`config.mk`:
```
export PLATFORM = ihp-sg13g2
export DESIGN_NAME = hazard_ctrl
export DESIGN_NICKNAME = d
export VERILOG_FILES = /design/src/rtl/hazard_ctrl.sv
export SDC_FILE = /design/constraint.sdc
export NUM_CORES = 1
export LEC_CHECK = 0
export BUFFER_PORTS_ARGS = -buffer_cell sg13g2_buf_2
export CORE_ASPECT_RATIO = 0.6
export CORE_MARGIN = 22
export CORE_UTILIZATION = 25
export DETAILED_ROUTE_END_ITERATION = 8
export GPL_TIMING_DRIVEN = 0
export SKIP_CTS_REPAIR_TIMING = 1
export SYNTH_ARGS = -nofsm -noshare
export SYNTH_HDL_FRONTEND = slang
export SYNTH_SLANG_ARGS = --single-unit
```
`constraint.sdc`:
```
create_clock -name clk -period 2 [get_ports clk]
set_clock_uncertainty 0.05 [all_clocks]
set_input_delay 0.1 -clock clk [delete_from_list [all_inputs] [get_ports clk]]
set_output_delay 0.1 -clock clk [all_outputs]
set_load 0.02 [all_outputs]
```
`src/rtl/hazard_ctrl.sv`:
```
`default_nettype none
// ============================================================================
//  Module      : hazard_ctrl
//  Description : Pipeline hazard and forwarding controller. It detects
//                load-use hazards between ID/EX and IF/ID, inserts a
//                configurable number of bubbles, flushes the front end after
//                a taken branch and selects the EX-stage forwarding sources.
//                Saturating counters record stall cycles and branch flushes.
//  Revision    : 1.0 - initial release
// ============================================================================
module hazard_ctrl #(
  parameter int LOAD_LATENCY   = 1,   // bubble cycles per load-use hazard (1..7)
  parameter int BRANCH_PENALTY = 1,   // flush cycles per taken branch (1..7)
  parameter int CNT_W          = 16   // statistics counter width
) (
  input  logic             clk,
  input  logic             reset,
  // IF/ID source fields
  input  logic [4:0]       id_rs,
  input  logic [4:0]       id_rt,
  input  logic             id_uses_rt,
  // ID/EX contents
  input  logic [4:0]       idex_rs,
  input  logic [4:0]       idex_rt,
  input  logic             idex_memRead,
  // Later-stage destinations
  input  logic             exmem_regWrite,
  input  logic [4:0]       exmem_dest,
  input  logic             memwb_regWrite,
  input  logic [4:0]       memwb_dest,
  // Branch resolution in EX
  input  logic             ex_branch_taken,
  // Pipeline control
  output logic             pc_write,
  output logic             ifid_write,
  output logic             idex_bubble,
  output logic             ifid_flush,
  output logic             idex_flush,
  output logic [1:0]       forward_a,
  output logic [1:0]       forward_b,
  // Statistics
  output logic [CNT_W-1:0] stall_cycles,
  output logic [CNT_W-1:0] flush_events
);

  // --------------------------------------------------------------------------
  // Constants
  // --------------------------------------------------------------------------
  localparam logic [1:0] S_RUN    = 2'd0;
  localparam logic [1:0] S_LSTALL = 2'd1;
  localparam logic [1:0] S_BFLUSH = 2'd2;

  // Forwarding select encodings
  localparam logic [1:0] c_fwd_rf    = 2'b00;
  localparam logic [1:0] c_fwd_exmem = 2'b10;
  localparam logic [1:0] c_fwd_memwb = 2'b01;

  // Remaining-cycle reload values loaded when entering a multi-cycle state.
  // The first stall/flush cycle is spent in RUN, so the counter holds N-1.
  localparam logic [2:0] c_load_reload   = 3'(LOAD_LATENCY - 1);
  localparam logic [2:0] c_branch_reload = 3'(BRANCH_PENALTY - 1);
  localparam bit         c_load_multi    = (LOAD_LATENCY > 1);
  localparam bit         c_branch_multi  = (BRANCH_PENALTY > 1);

  localparam logic [CNT_W-1:0] c_cnt_max = {CNT_W{1'b1}};

  // --------------------------------------------------------------------------
  // State and wires
  // --------------------------------------------------------------------------
  logic [1:0]       r_state;
  logic [2:0]       r_cnt;
  logic [CNT_W-1:0] r_stall_cycles;
  logic [CNT_W-1:0] r_flush_events;

  logic [1:0]       w_next_state;
  logic [2:0]       w_next_cnt;
  logic             w_luh;
  logic             w_flush_accept;

  logic             w_pc_write;
  logic             w_ifid_write;
  logic             w_idex_bubble;
  logic             w_ifid_flush;
  logic             w_idex_flush;
  logic [1:0]       w_fwd_a;
  logic [1:0]       w_fwd_b;

  // --------------------------------------------------------------------------
  // Load-use detection: the load in ID/EX writes a register the IF/ID
  // instruction reads. $0 is hard-wired to zero and never creates a hazard.
  // --------------------------------------------------------------------------
  always_comb begin
    w_luh = idex_memRead && (idex_rt != 5'd0) &&
            ((idex_rt == id_rs) || (id_uses_rt && (idex_rt == id_rt)));
  end

  // --------------------------------------------------------------------------
  // Forwarding select for one EX operand; the youngest producer wins.
  // --------------------------------------------------------------------------
  function automatic logic [1:0] fwd_sel(input logic [4:0] src);
    if (exmem_regWrite && (exmem_dest != 5'd0) && (exmem_dest == src)) begin
      fwd_sel = c_fwd_exmem;
    end else if (memwb_regWrite && (memwb_dest != 5'd0) && (memwb_dest == src)) begin
      fwd_sel = c_fwd_memwb;
    end else begin
      fwd_sel = c_fwd_rf;
    end
  endfunction

  // Forwarding selects, independent of the stall/flush FSM
  always_comb begin
    w_fwd_a = fwd_sel(idex_rs);
    w_fwd_b = fwd_sel(idex_rt);
  end

  // --------------------------------------------------------------------------
  // FSM state register
  // --------------------------------------------------------------------------
  always_ff @(posedge clk) begin
    if (reset) begin
      r_state <= S_RUN;
      r_cnt   <= 3'd0;
    end else begin
      r_state <= w_next_state;
      r_cnt   <= w_next_cnt;
    end
  end

  // --------------------------------------------------------------------------
  // FSM next-state logic. A taken branch preempts a pending load stall, since
  // the stalled instructions are squashed anyway; BFLUSH ignores new branches
  // because ID/EX only holds a bubble there.
  // --------------------------------------------------------------------------
  always_comb begin
    w_next_state = r_state;
    w_next_cnt   = r_cnt;
    case (r_state)
      S_RUN: begin
        if (ex_branch_taken) begin
          if (c_branch_multi) begin
            w_next_state = S_BFLUSH;
            w_next_cnt   = c_branch_reload;
          end
        end else if (w_luh) begin
          if (c_load_multi) begin
            w_next_state = S_LSTALL;
            w_next_cnt   = c_load_reload;
          end
        end
      end
      S_LSTALL: begin
        if (ex_branch_taken) begin
          if (c_branch_multi) begin
            w_next_state = S_BFLUSH;
            w_next_cnt   = c_branch_reload;
          end else begin
            w_next_state = S_RUN;
            w_next_cnt   = 3'd0;
          end
        end else if (r_cnt <= 3'd1) begin
          w_next_state = S_RUN;
          w_next_cnt   = 3'd0;
        end else begin
          w_next_cnt   = r_cnt - 3'd1;
        end
      end
      S_BFLUSH: begin
        if (r_cnt <= 3'd1) begin
          w_next_state = S_RUN;
          w_next_cnt   = 3'd0;
        end else begin
          w_next_cnt   = r_cnt - 3'd1;
        end
      end
      default: begin
        w_next_state = S_RUN;
        w_next_cnt   = 3'd0;
      end
    endcase
  end

  // --------------------------------------------------------------------------
  // FSM output logic (combinational; takes effect at the next edge)
  // --------------------------------------------------------------------------
  always_comb begin
    w_pc_write     = 1'b1;
    w_ifid_write   = 1'b1;
    w_idex_bubble  = 1'b0;
    w_ifid_flush   = 1'b0;
    w_idex_flush   = 1'b0;
    w_flush_accept = 1'b0;
    case (r_state)
      S_RUN, S_LSTALL: begin
        if (ex_branch_taken) begin
          w_ifid_flush   = 1'b1;
          w_idex_flush   = 1'b1;
          w_flush_accept = 1'b1;
        end else if (w_luh || (r_state == S_LSTALL)) begin
          w_pc_write    = 1'b0;
          w_ifid_write  = 1'b0;
          w_idex_bubble = 1'b1;
        end
      end
      S_BFLUSH: begin
        w_ifid_flush = 1'b1;
        w_idex_flush = 1'b1;
      end
      default: begin
        w_pc_write = 1'b1;
      end
    endcase
  end

  // --------------------------------------------------------------------------
  // Saturating statistics counters
  // --------------------------------------------------------------------------
  always_ff @(posedge clk) begin
    if (reset) begin
      r_stall_cycles <= '0;
      r_flush_events <= '0;
    end else begin
      if (!w_pc_write && (r_stall_cycles != c_cnt_max)) begin
        r_stall_cycles <= r_stall_cycles + 1'b1;
      end
      if (w_flush_accept && (r_flush_events != c_cnt_max)) begin
        r_flush_events <= r_flush_events + 1'b1;
      end
    end
  end

  // --------------------------------------------------------------------------
  // Output drive: while reset is held the pipeline runs freely with no
  // stalls, flushes or forwarding.
  // --------------------------------------------------------------------------
  always_comb begin
    if (reset) begin
      pc_write    = 1'b1;
      ifid_write  = 1'b1;
      idex_bubble = 1'b0;
      ifid_flush  = 1'b0;
      idex_flush  = 1'b0;
      forward_a   = c_fwd_rf;
      forward_b   = c_fwd_rf;
    end else begin
      pc_write    = w_pc_write;
      ifid_write  = w_ifid_write;
      idex_bubble = w_idex_bubble;
      ifid_flush  = w_ifid_flush;
      idex_flush  = w_idex_flush;
      forward_a   = w_fwd_a;
      forward_b   = w_fwd_b;
    end
  end

  assign stall_cycles = r_stall_cycles;
  assign flush_events = r_flush_events;

endmodule
`default_nettype wire
```
==> impl_metrics.toml, run 1 <==
[synthesis]
synth.area.mux_share_pct = 1.709
synth-simple-area-share_pct = 27.39
synth_top_area_cell = "dfrbpq_1"
ys_seq_elements = 37
synth-compound-area-share_pct = 9.100
synth_top_area_share_pct = 42.69
synth_cell_types = 32
netlist_instances = 268
synthXorXnorAreaFrac_pct = 14.70
avgSynthCellArea_sq_um = 15.84
synth_comb_area_leader = "simple AND/OR/NAND/NOR gates"
synth_area_leaders = "dfrbpq_1 43%, xor2_1 10%, nand3_1 5.6%, nor2_1 5.1%, xnor2_1 4.4%"
yosysSeqAreaShare_pct = 42.69
ys_warn_count = 1
syn_area_sq_um = 4246

[drt]
wirelength_um = 10390
avgRoutedWirePerCell_um = 25.91
drt_first_pass_iters = 4
post-route-drc-count = 0
drt_iter0_drc = 101
via_per_inst = 5.496
antenna_left = 0
vias = 2204

[power_and_ir_drop]
irDropWorstVdd_mv = 1.634
p_int_uw = 1396
p_leak_uw = 0.7093
seqPwrFrac_pct = 60.4
p_per_area_nw_per_um2 = 304.9
switching_share_pct = 16.57
p_sw_uw = 277.5
p_clk_share_pct = 32.4
combinationalPowerShare_pct = 7.3

[sta]
relSlewSlack_pct = 85.25
drv_slew = 0
timing.final.hold_violations = 0
timing.setup.tns_ps = 0
period_share_pct = 87.87
period_needed_ps = 1757
worstMarginPinSlew_ps = 369.9
grt_setup_unrepaired = "false"
drv_fanout = 0
timing.fmax_mhz = 569.0
setup_viol = 0

[placement]
dpl-instance-area_sq_um = 5262
hpwl_um = 8681
gp_congestion = 0.5681
port_buffers = 76

[cts]
cts_max_path_buffers = 2
tritoncts = "built"
htree_levels = 3
numCtsBuffers = 9
clk_pin_slew_ps = 30
insertion_delay_ps = 170
cts-root-buf = "buf_8"
cts.sinks = 37

[worst_setup_path]
startpoint_type = "register"
crit_path_max_fanout = 8
cpMostUsedCell = "buf_2"
critPathKind = "register to primary output"
critPathArrivalTime_ps = 1610
critPathMaxStageDelay_ps = 200
slowest_stage = "dfrbpq_1"
worstSetupEndpointType = "primary output"
path_cells = "nor2_1 -> nand3_1 -> o21ai_1 -> buf_2 -> buf_1 -> buf_8 -> buf_2 -> nor2b_1 -> inv_1 -> buf_1 -> buf_2"
worstPathRequired_ps = 1850

[global_route]
antenna_found_initial = 0
groute.usage.overall_pct = 4.555
grt_pass1_wl_um = 15810
grt_pass1_vias = 2367
grt_overflow = 0
grt_max_degree = 9

[floorplanning]
die_x_um = 212.2
row_count = 26
tap_cells = 0
die-area_sq_um = 30760
die_h_um = 144.9
initial_core_util_pct = 25.71
core_area_sq_um = 16510
io_pins = 78

[finish]
antenna_cells = 0
drive_gt1_share_pct = 25.19
stdcell_area_sq_um = 5492
synthToLayoutAreaGrowth_pct = 29.36
nets = 437

[min_path]
hold_class = "primary input to register"

[status]
status = "finished clean"

[job]
max_cap_viol_count = 0
## cell families (layout without fill, tap and decap cells)
group / count (synthesis) / after routing
AND/OR/NAND/NOR: 124 / 124
multiplexers: 4 / 4
other: 1 / 37
AO/OA/AOI/OAI: 34 / 34
flip-flops: 37 / 37
buffers and inverters: 25 / 122
XOR/XNOR: 43 / 43
## critical path, delay by kind of cell, from the launching register on
family	cells	cell delay (ps)
flip-flops	1	200
buffers and inverters	7	750
AND/OR/NAND/NOR	3	360
AO/OA/AOI/OAI	1	120
## cell usage in the layout, fill, tap and decap left out, types with 2 or more instances in the layout
cell / Yosys / final
a21o_1: 8 / 8
a21oi_1: 11 / 11
a21oi_2: 6 / 6
a221oi_1: 2 / 2
a22oi_1: 3 / 3
and2_1: 2 / 2
and3_1: 7 / 7
and4_1: 3 / 3
and4_2: 2 / 2
buf_1: 7 / 15
buf_2: 3 / 80
buf_8: 1 / 10
dfrbpq_1: 37 / 37
inv_1: 13 / 16
mux2_1: 4 / 4
nand2_1: 8 / 8
nand2b_1: 3 / 3
nand3_1: 26 / 26
nand4_1: 7 / 7
nor2_1: 30 / 30
nor2b_1: 11 / 11
nor3_1: 12 / 12
nor4_1: 7 / 7
o21ai_1: 4 / 4
or4_1: 3 / 3
tiehi: 1 / 37
xnor2_1: 13 / 13
xor2_1: 30 / 30
## layer usage
| layer | track usage (%) | share of wire [%] | routed length (um) | vias to the layer above |
|---|---|---|---|---|
| Metal4 | 0 | 1.0 | 104 | 2 |
| Metal3 | 7.810 | 47 | 4903 | 29 |
| Metal5 | 0 | 0.0096 | 1 | - |
| Metal2 | 10.71 | 52 | 5381 | 991 |
| Metal1 | - | - | - | 1182 |
## metrics by stage
step                power, uW  utilization (%)  std cells  setup WS, ps  hold WS [ps]
floorplan                1082                -        304         616.9         208.6
global placement         1133            31.47        380         470.9         230.8
detailed placement       1140            31.87        389         150.5         238.4
CTS                      1689            33.25        401         144.7         116.7
global route             1729            33.26        401         64.37         120.4
finish                   1674            33.26        401         242.5         127.7
## state kept, by name, indices dropped and copies added, names as in the netlist
register and count:
flush_events 16, r_state 2, stall_cycles 16, r_cnt 3
## power by group through the flow
stage                     Clock (uW)  Sequential [uW]  Combinational (uW)
final                            542             1010                 121
after CTS                        558             1010                 121
after global routing             584             1010                 134
after global placement             0             1020                 114
after floorplan                    0             1020                60.6
after detailed placement           0             1020                 121
## synth_stat cells
cell,count
and2_1,2
buf_1,7
inv_2,1
tiehi,1
and3_1,7
nor2_1,30
and4_2,2
a21oi_2,6
a21o_1,8
a22oi_1,3
nor2_2,1
nor3_2,1
nor2b_1,11
mux2_1,4
nor4_1,7
nand2_1,8
and4_1,3
nand3_1,26
a21oi_1,11
a221oi_1,2
xnor2_1,13
nand2b_1,3
dfrbpq_1,37
o21ai_1,4
nand4_1,7
buf_2,3
xor2_1,30
or4_1,3
inv_1,13
nor3_1,12
or2_1,1
buf_8,1
## cell type report
class | count | area [sq um]
tie cells | 37 | 268.5
plain buffers | 11 | 101.6
clock buffers | 9 | 212.3
inverters | 14 | 78.02
clock inverters | 3 | 16.33
flip-flops and latches | 37 | 1813
fillers | 1095 | 11020
multi-input cells | 205 | 2246
repair buffers | 85 | 756.6
## final timing paths
path | end | start | slack (ps) | cells after the start
setup reg to reg | stall_cycles[0]$_SDFFE_PP0P_ | r_state[1]$_SDFFE_PP0N_ | 410 | 9
hold reg to reg | r_cnt[2]$_SDFFE_PP0N_ | r_cnt[2]$_SDFFE_PP0N_ | 240 | 2
hold / removal | stall_cycles[11]$_SDFFE_PP0P_ | reset | 130 | 3
setup / recovery | pc_write | r_state[1]$_SDFFE_PP0N_ | 240 | 11
(Power assumes the default switching activity.)
==> run 2: changes to the inputs <==
Clock period 2 ns to 1.6 ns, I/O delays scaled along.
==> run 2 against run 1 <==
Effect of this change:
- die area unchanged
- sequential share of layout area down 0.39 points
- flip-flop and latch count unchanged
- via count up 1.4%
- combinational power increased by 29%
- cell count is 0.75% higher
- critical endpoint unchanged
==> impl_metrics.toml, run 2 (same netlist as run 1, synthesis figures left out) <==
[drt]
vias = 2235
post-route-drc-count = 0
antenna_left = 0
avgRoutedWirePerCell_um = 26.05
via_per_inst = 5.532
drt_first_pass_iters = 4
wirelength_um = 10520
drt_iter0_drc = 98

[power_and_ir_drop]
p_leak_uw = 0.7047
seqPwrFrac_pct = 60.2
combinationalPowerShare_pct = 7.4
p_clk_share_pct = 32.3
p_per_area_nw_per_um2 = 377.0
power_uw = 2097
switching_share_pct = 16.64
irDropWorstVdd_mv = 2.043
p_int_uw = 1748
p_sw_uw = 348.9

[placement]
dpl-instance-area_sq_um = 5262
port_buffers = 76
hpwl_um = 8681
gp_congestion = 0.5681

[finish]
final_cell_mix = "79 x buf_2, 37 x tiehi, 36 x dfrbpq_1, 30 x xor2_1, 29 x nor2_1"
nets = 440
antenna_cells = 0
final_common_cell = "buf_2"
multi_input_area_sq_um = 2264
synthToLayoutAreaGrowth_pct = 31.03
seq_area_sq_um = 1814
fillers = 1098
drive_gt1_share_pct = 26.49
stdcell_area_sq_um = 5563

[global_route]
grt_pass1_wl_um = 15810
grt_max_degree = 9
grt_pass1_vias = 2367
groute.usage.overall_pct = 4.555
antenna_found_initial = 0
grt_overflow = 0

[worst_setup_path]
worstPathRequired_ps = 1470
critPathKind = "primary input to primary output"
crit_path_max_fanout = 8
worstSetupEndpointType = "primary output"
critPathArrivalTime_ps = 1410
startpoint_type = "primary input"

[cts]
tritoncts = "built"
cts-root-buf = "buf_8"
htree_levels = 3
cts_max_path_buffers = 2
insertion_delay_ps = 170
numCtsBuffers = 9
clk_pin_slew_ps = 30
cts.sinks = 37

[floorplanning]
die-area_sq_um = 30760
io_pins = 78
initial_core_util_pct = 25.71
die_h_um = 144.9
die_x_um = 212.2
core_area_sq_um = 16510
row_count = 26
tap_cells = 0

[min_path]
hold_class = "primary input to register"

[sta]
timing.final.hold_violations = 0
relSlewSlack_pct = 85.04
worstMarginPinSlew_ps = 375.2
period_needed_ps = 1536
drv_slew = 0
drv_fanout = 0
timing.fmax_mhz = 650.8
timing.setup.tns_ps = 0
period_share_pct = 96.03
setup_viol = 0

[status]
status = "finished clean"

[job]
max_cap_viol_count = 0
==> run 2: cell count changes in the layout (fill, tap and decap cells not counted), sizes merged <==
cell	previous run	this run
buf	105	108
==> run 2: per-stage QoR <==
step	util, %	setup slack (ps)	hold slack, ps	instances
3_5_place_dp	31.87	-209.5	238.4	389
5_1_grt	33.69	-26.87	100.4	404
3_3_place_gp	31.47	70.92	230.8	380
2_1_floorplan	-	256.9	188.6	304
4_1_cts	33.25	-235.3	96.69	401
6_report	33.69	63.53	107.2	404
==> run 2: path summary, 6_finish.rpt <==
path                                     start                       endpoint  slack [ps]  cells past startpoint
setup / recovery                    idex_rt[4]                       pc_write          60                     13
hold / removal                           reset  stall_cycles[11]$_SDFFE_PP0P_         110                      3
setup reg to reg  flush_events[0]$_SDFFE_PP0P_  flush_events[12]$_SDFFE_PP0P_         130                      7
hold reg to reg          r_cnt[2]$_SDFFE_PP0N_          r_cnt[2]$_SDFFE_PP0N_         250                      2
==> run 2: cell type report <==
class                           instances  share of cell area, %
Clock buffer                            9                  3.816
Tie cell                               37                  4.827
Clock inverter                          3                 0.2935
Multi-Input combinational cell        205                  40.70
Sequential cell                        37                  32.62
Buffer                                 11                  1.826
Timing Repair Buffer                   88                  14.51
Inverter                               14                  1.402
==> run 2: per-layer routing <==
layer,GRT usage [%],routed length (um)
Metal2,10.71,5485
Metal3,7.810,4897
Metal4,0,141
Metal5,0,0
==> run 2: worst max-delay path, cell delays in order <==
cell     delay (ps)
buf_2           100
xor2_1          120
nor4_2          150
a22oi_1         110
o21ai_1         130
buf_2           110
buf_8            80
buf_8            70
buf_4           110
nor2b_2         120
inv_1            50
buf_1            70
buf_2           100
==> run 2: power by group through the flow <==
stage	Sequential, uW	Clock, uW	Combinational, uW
3_3_place_gp	1270	0	142
5_1_grt	1260	730	173
4_1_cts	1260	697	152
2_1_floorplan	1280	0	75.8
3_5_place_dp	1270	0	151
6_report	1260	678	156
==> run 3: changes to the inputs <==
Settings changed: CORE_UTILIZATION 25 to 48, PLACE_DENSITY set to 0.78.
==> run 3 against run 2 <==
Effect of this change:
- sequential share of layout area rose by 0.41 points
- core utilization rose by 30 points
- critical path depth fell by 2
- sequential power barely moved
- clock power fell by 37%
- cell count did not move
- total power fell by 12%
- worst hold slack got worse by 48 ps
- wire length fell by 8.1%
- highest routed layer unchanged
- die area fell by 37%
- clock-buffer cell count did not move
==> impl_metrics.toml, run 3 (same netlist as run 1, synthesis figures left out) <==
[global_route]
grt_pass1_wl_um = 15100
grt_overflow = 0
antenna_found_initial = 0
grt_pass1_vias = 2337
groute.usage.overall_pct = 6.941
grt_max_degree = 9

[sta]
drv_fanout = 0
setup_viol = 0
timing.fmax_mhz = 666.0
relSlewSlack_pct = 85.37
period_needed_ps = 1501
drv_slew = 0
grt_setup_unrepaired = "true"
worstMarginPinSlew_ps = 366.7
worst_slack_ps = 98.59
timing.final.hold_violations = 0
period_share_pct = 93.84

[floorplanning]
initial_core_util_pct = 48.87
die_x_um = 165.4
die-area_sq_um = 19330
die_h_um = 116.9
io_pins = 78
tap_cells = 0
core_area_sq_um = 8687
row_count = 19

[drt]
vias = 2184
via_per_inst = 5.406
avgRoutedWirePerCell_um = 23.95
drt_iter0_drc = 85
drt_first_pass_iters = 4
post-route-drc-count = 0
antenna_left = 0
wirelength_um = 9675

[placement]
hpwl_um = 8005
port_buffers = 76
gp_congestion = 0.5080
dpl-instance-area_sq_um = 5262
place_ws_ps = -228.4

[worst_setup_path]
worstPathRequired_ps = 1470
startpoint_type = "register"
critPathArrivalTime_ps = 1370
critPathKind = "register to primary output"
r2r_start = "stall_cycles[9]$_SDFFE_PP0P_"
startpoint = "r_state[1]$_SDFFE_PP0N_"
worstSetupEndpointType = "primary output"
crit_path_max_fanout = 8

[power_and_ir_drop]
p_leak_uw = 0.2226
irDropWorstVdd_mv = 5.217
p_per_area_nw_per_um2 = 334.2

[finish]
fillers = 481
drive_gt1_share_pct = 26.98
seq_area_sq_um = 1814
nets = 440
antenna_cells = 0
final_common_cell = "buf_2"
multi_input_area_sq_um = 2264
synthToLayoutAreaGrowth_pct = 29.40
stdcell_area_sq_um = 5494
final_cell_mix = "80 x buf_2, 37 x tiehi, 36 x dfrbpq_1, 30 x xor2_1, 29 x nor2_1"

[min_path]
holdCritStartpoint = "ex_branch_taken"
hold_class = "primary input to register"

[cts]
clk_pin_slew_ps = 40
tritoncts = "built"
cts-root-buf = "buf_4"
htree_levels = 3
insertion_delay_ps = 230
cts_max_path_buffers = 2
cts.sinks = 37
numCtsBuffers = 9

[job]
max_cap_viol_count = 0

[status]
status = "finished clean"
==> run 3: per-stage QoR <==
| step | power (uW) | hold slack [ps] | util (%) | cells | TNS [ps] |
|---|---|---|---|---|---|
| floorplan | 1352 | 188.6 | - | 304 | 0 |
| global placement | 1414 | 234.0 | 59.82 | 380 | 0 |
| detailed placement | 1424 | 238.0 | 60.57 | 389 | -1973 |
| CTS | 1848 | 52.85 | 62.26 | 401 | -520.2 |
| global route | 1903 | 46.74 | 63.24 | 404 | -35.16 |
| finish | 1836 | 59.14 | 63.24 | 404 | 0 |
==> run 3: final timing paths <==
check	end	slack (ps)	depth (start not counted)
setup / recovery	pc_write	100	11
hold / removal	r_state[0]$_SDFFE_PP0N_	60	4
setup reg to reg	stall_cycles[2]$_SDFFE_PP0P_	140	7
hold reg to reg	r_cnt[2]$_SDFFE_PP0N_	250	2
==> run 3: layer usage <==
metal	vias up	GRT usage (%)	wire (um)
Metal5	-	0	0
Metal1	1192	-	-
Metal4	0	0	130
Metal2	963	16.71	5327
Metal3	29	11.57	4216
==> run 3: final cells by class <==
cell class                      count  area share [%]
Clock buffer                        9           2.378
Timing Repair Buffer               88           14.89
Inverter                           14           1.453
Clock inverter                      3          0.2972
Multi-Input combinational cell    205           41.22
Sequential cell                    37           33.03
Tie cell                           37           4.888
Buffer                             11           1.849
==> run 3: worst max-delay path, cell delays in order (launching register included) <==
cell	delay (ps)
dfrbpq_2	200
nor2_2	60
nand3_1	80
o21ai_1	120
buf_2	120
buf_8	80
buf_8	70
buf_4	100
nor2b_2	120
inv_2	40
buf_1	60
buf_2	90
==> run 3: power by group <==
part | switching, uW | internal [uW]
sequential | 4.11 | 1260
clock | 212 | 211
combinational | 83.7 | 69.4
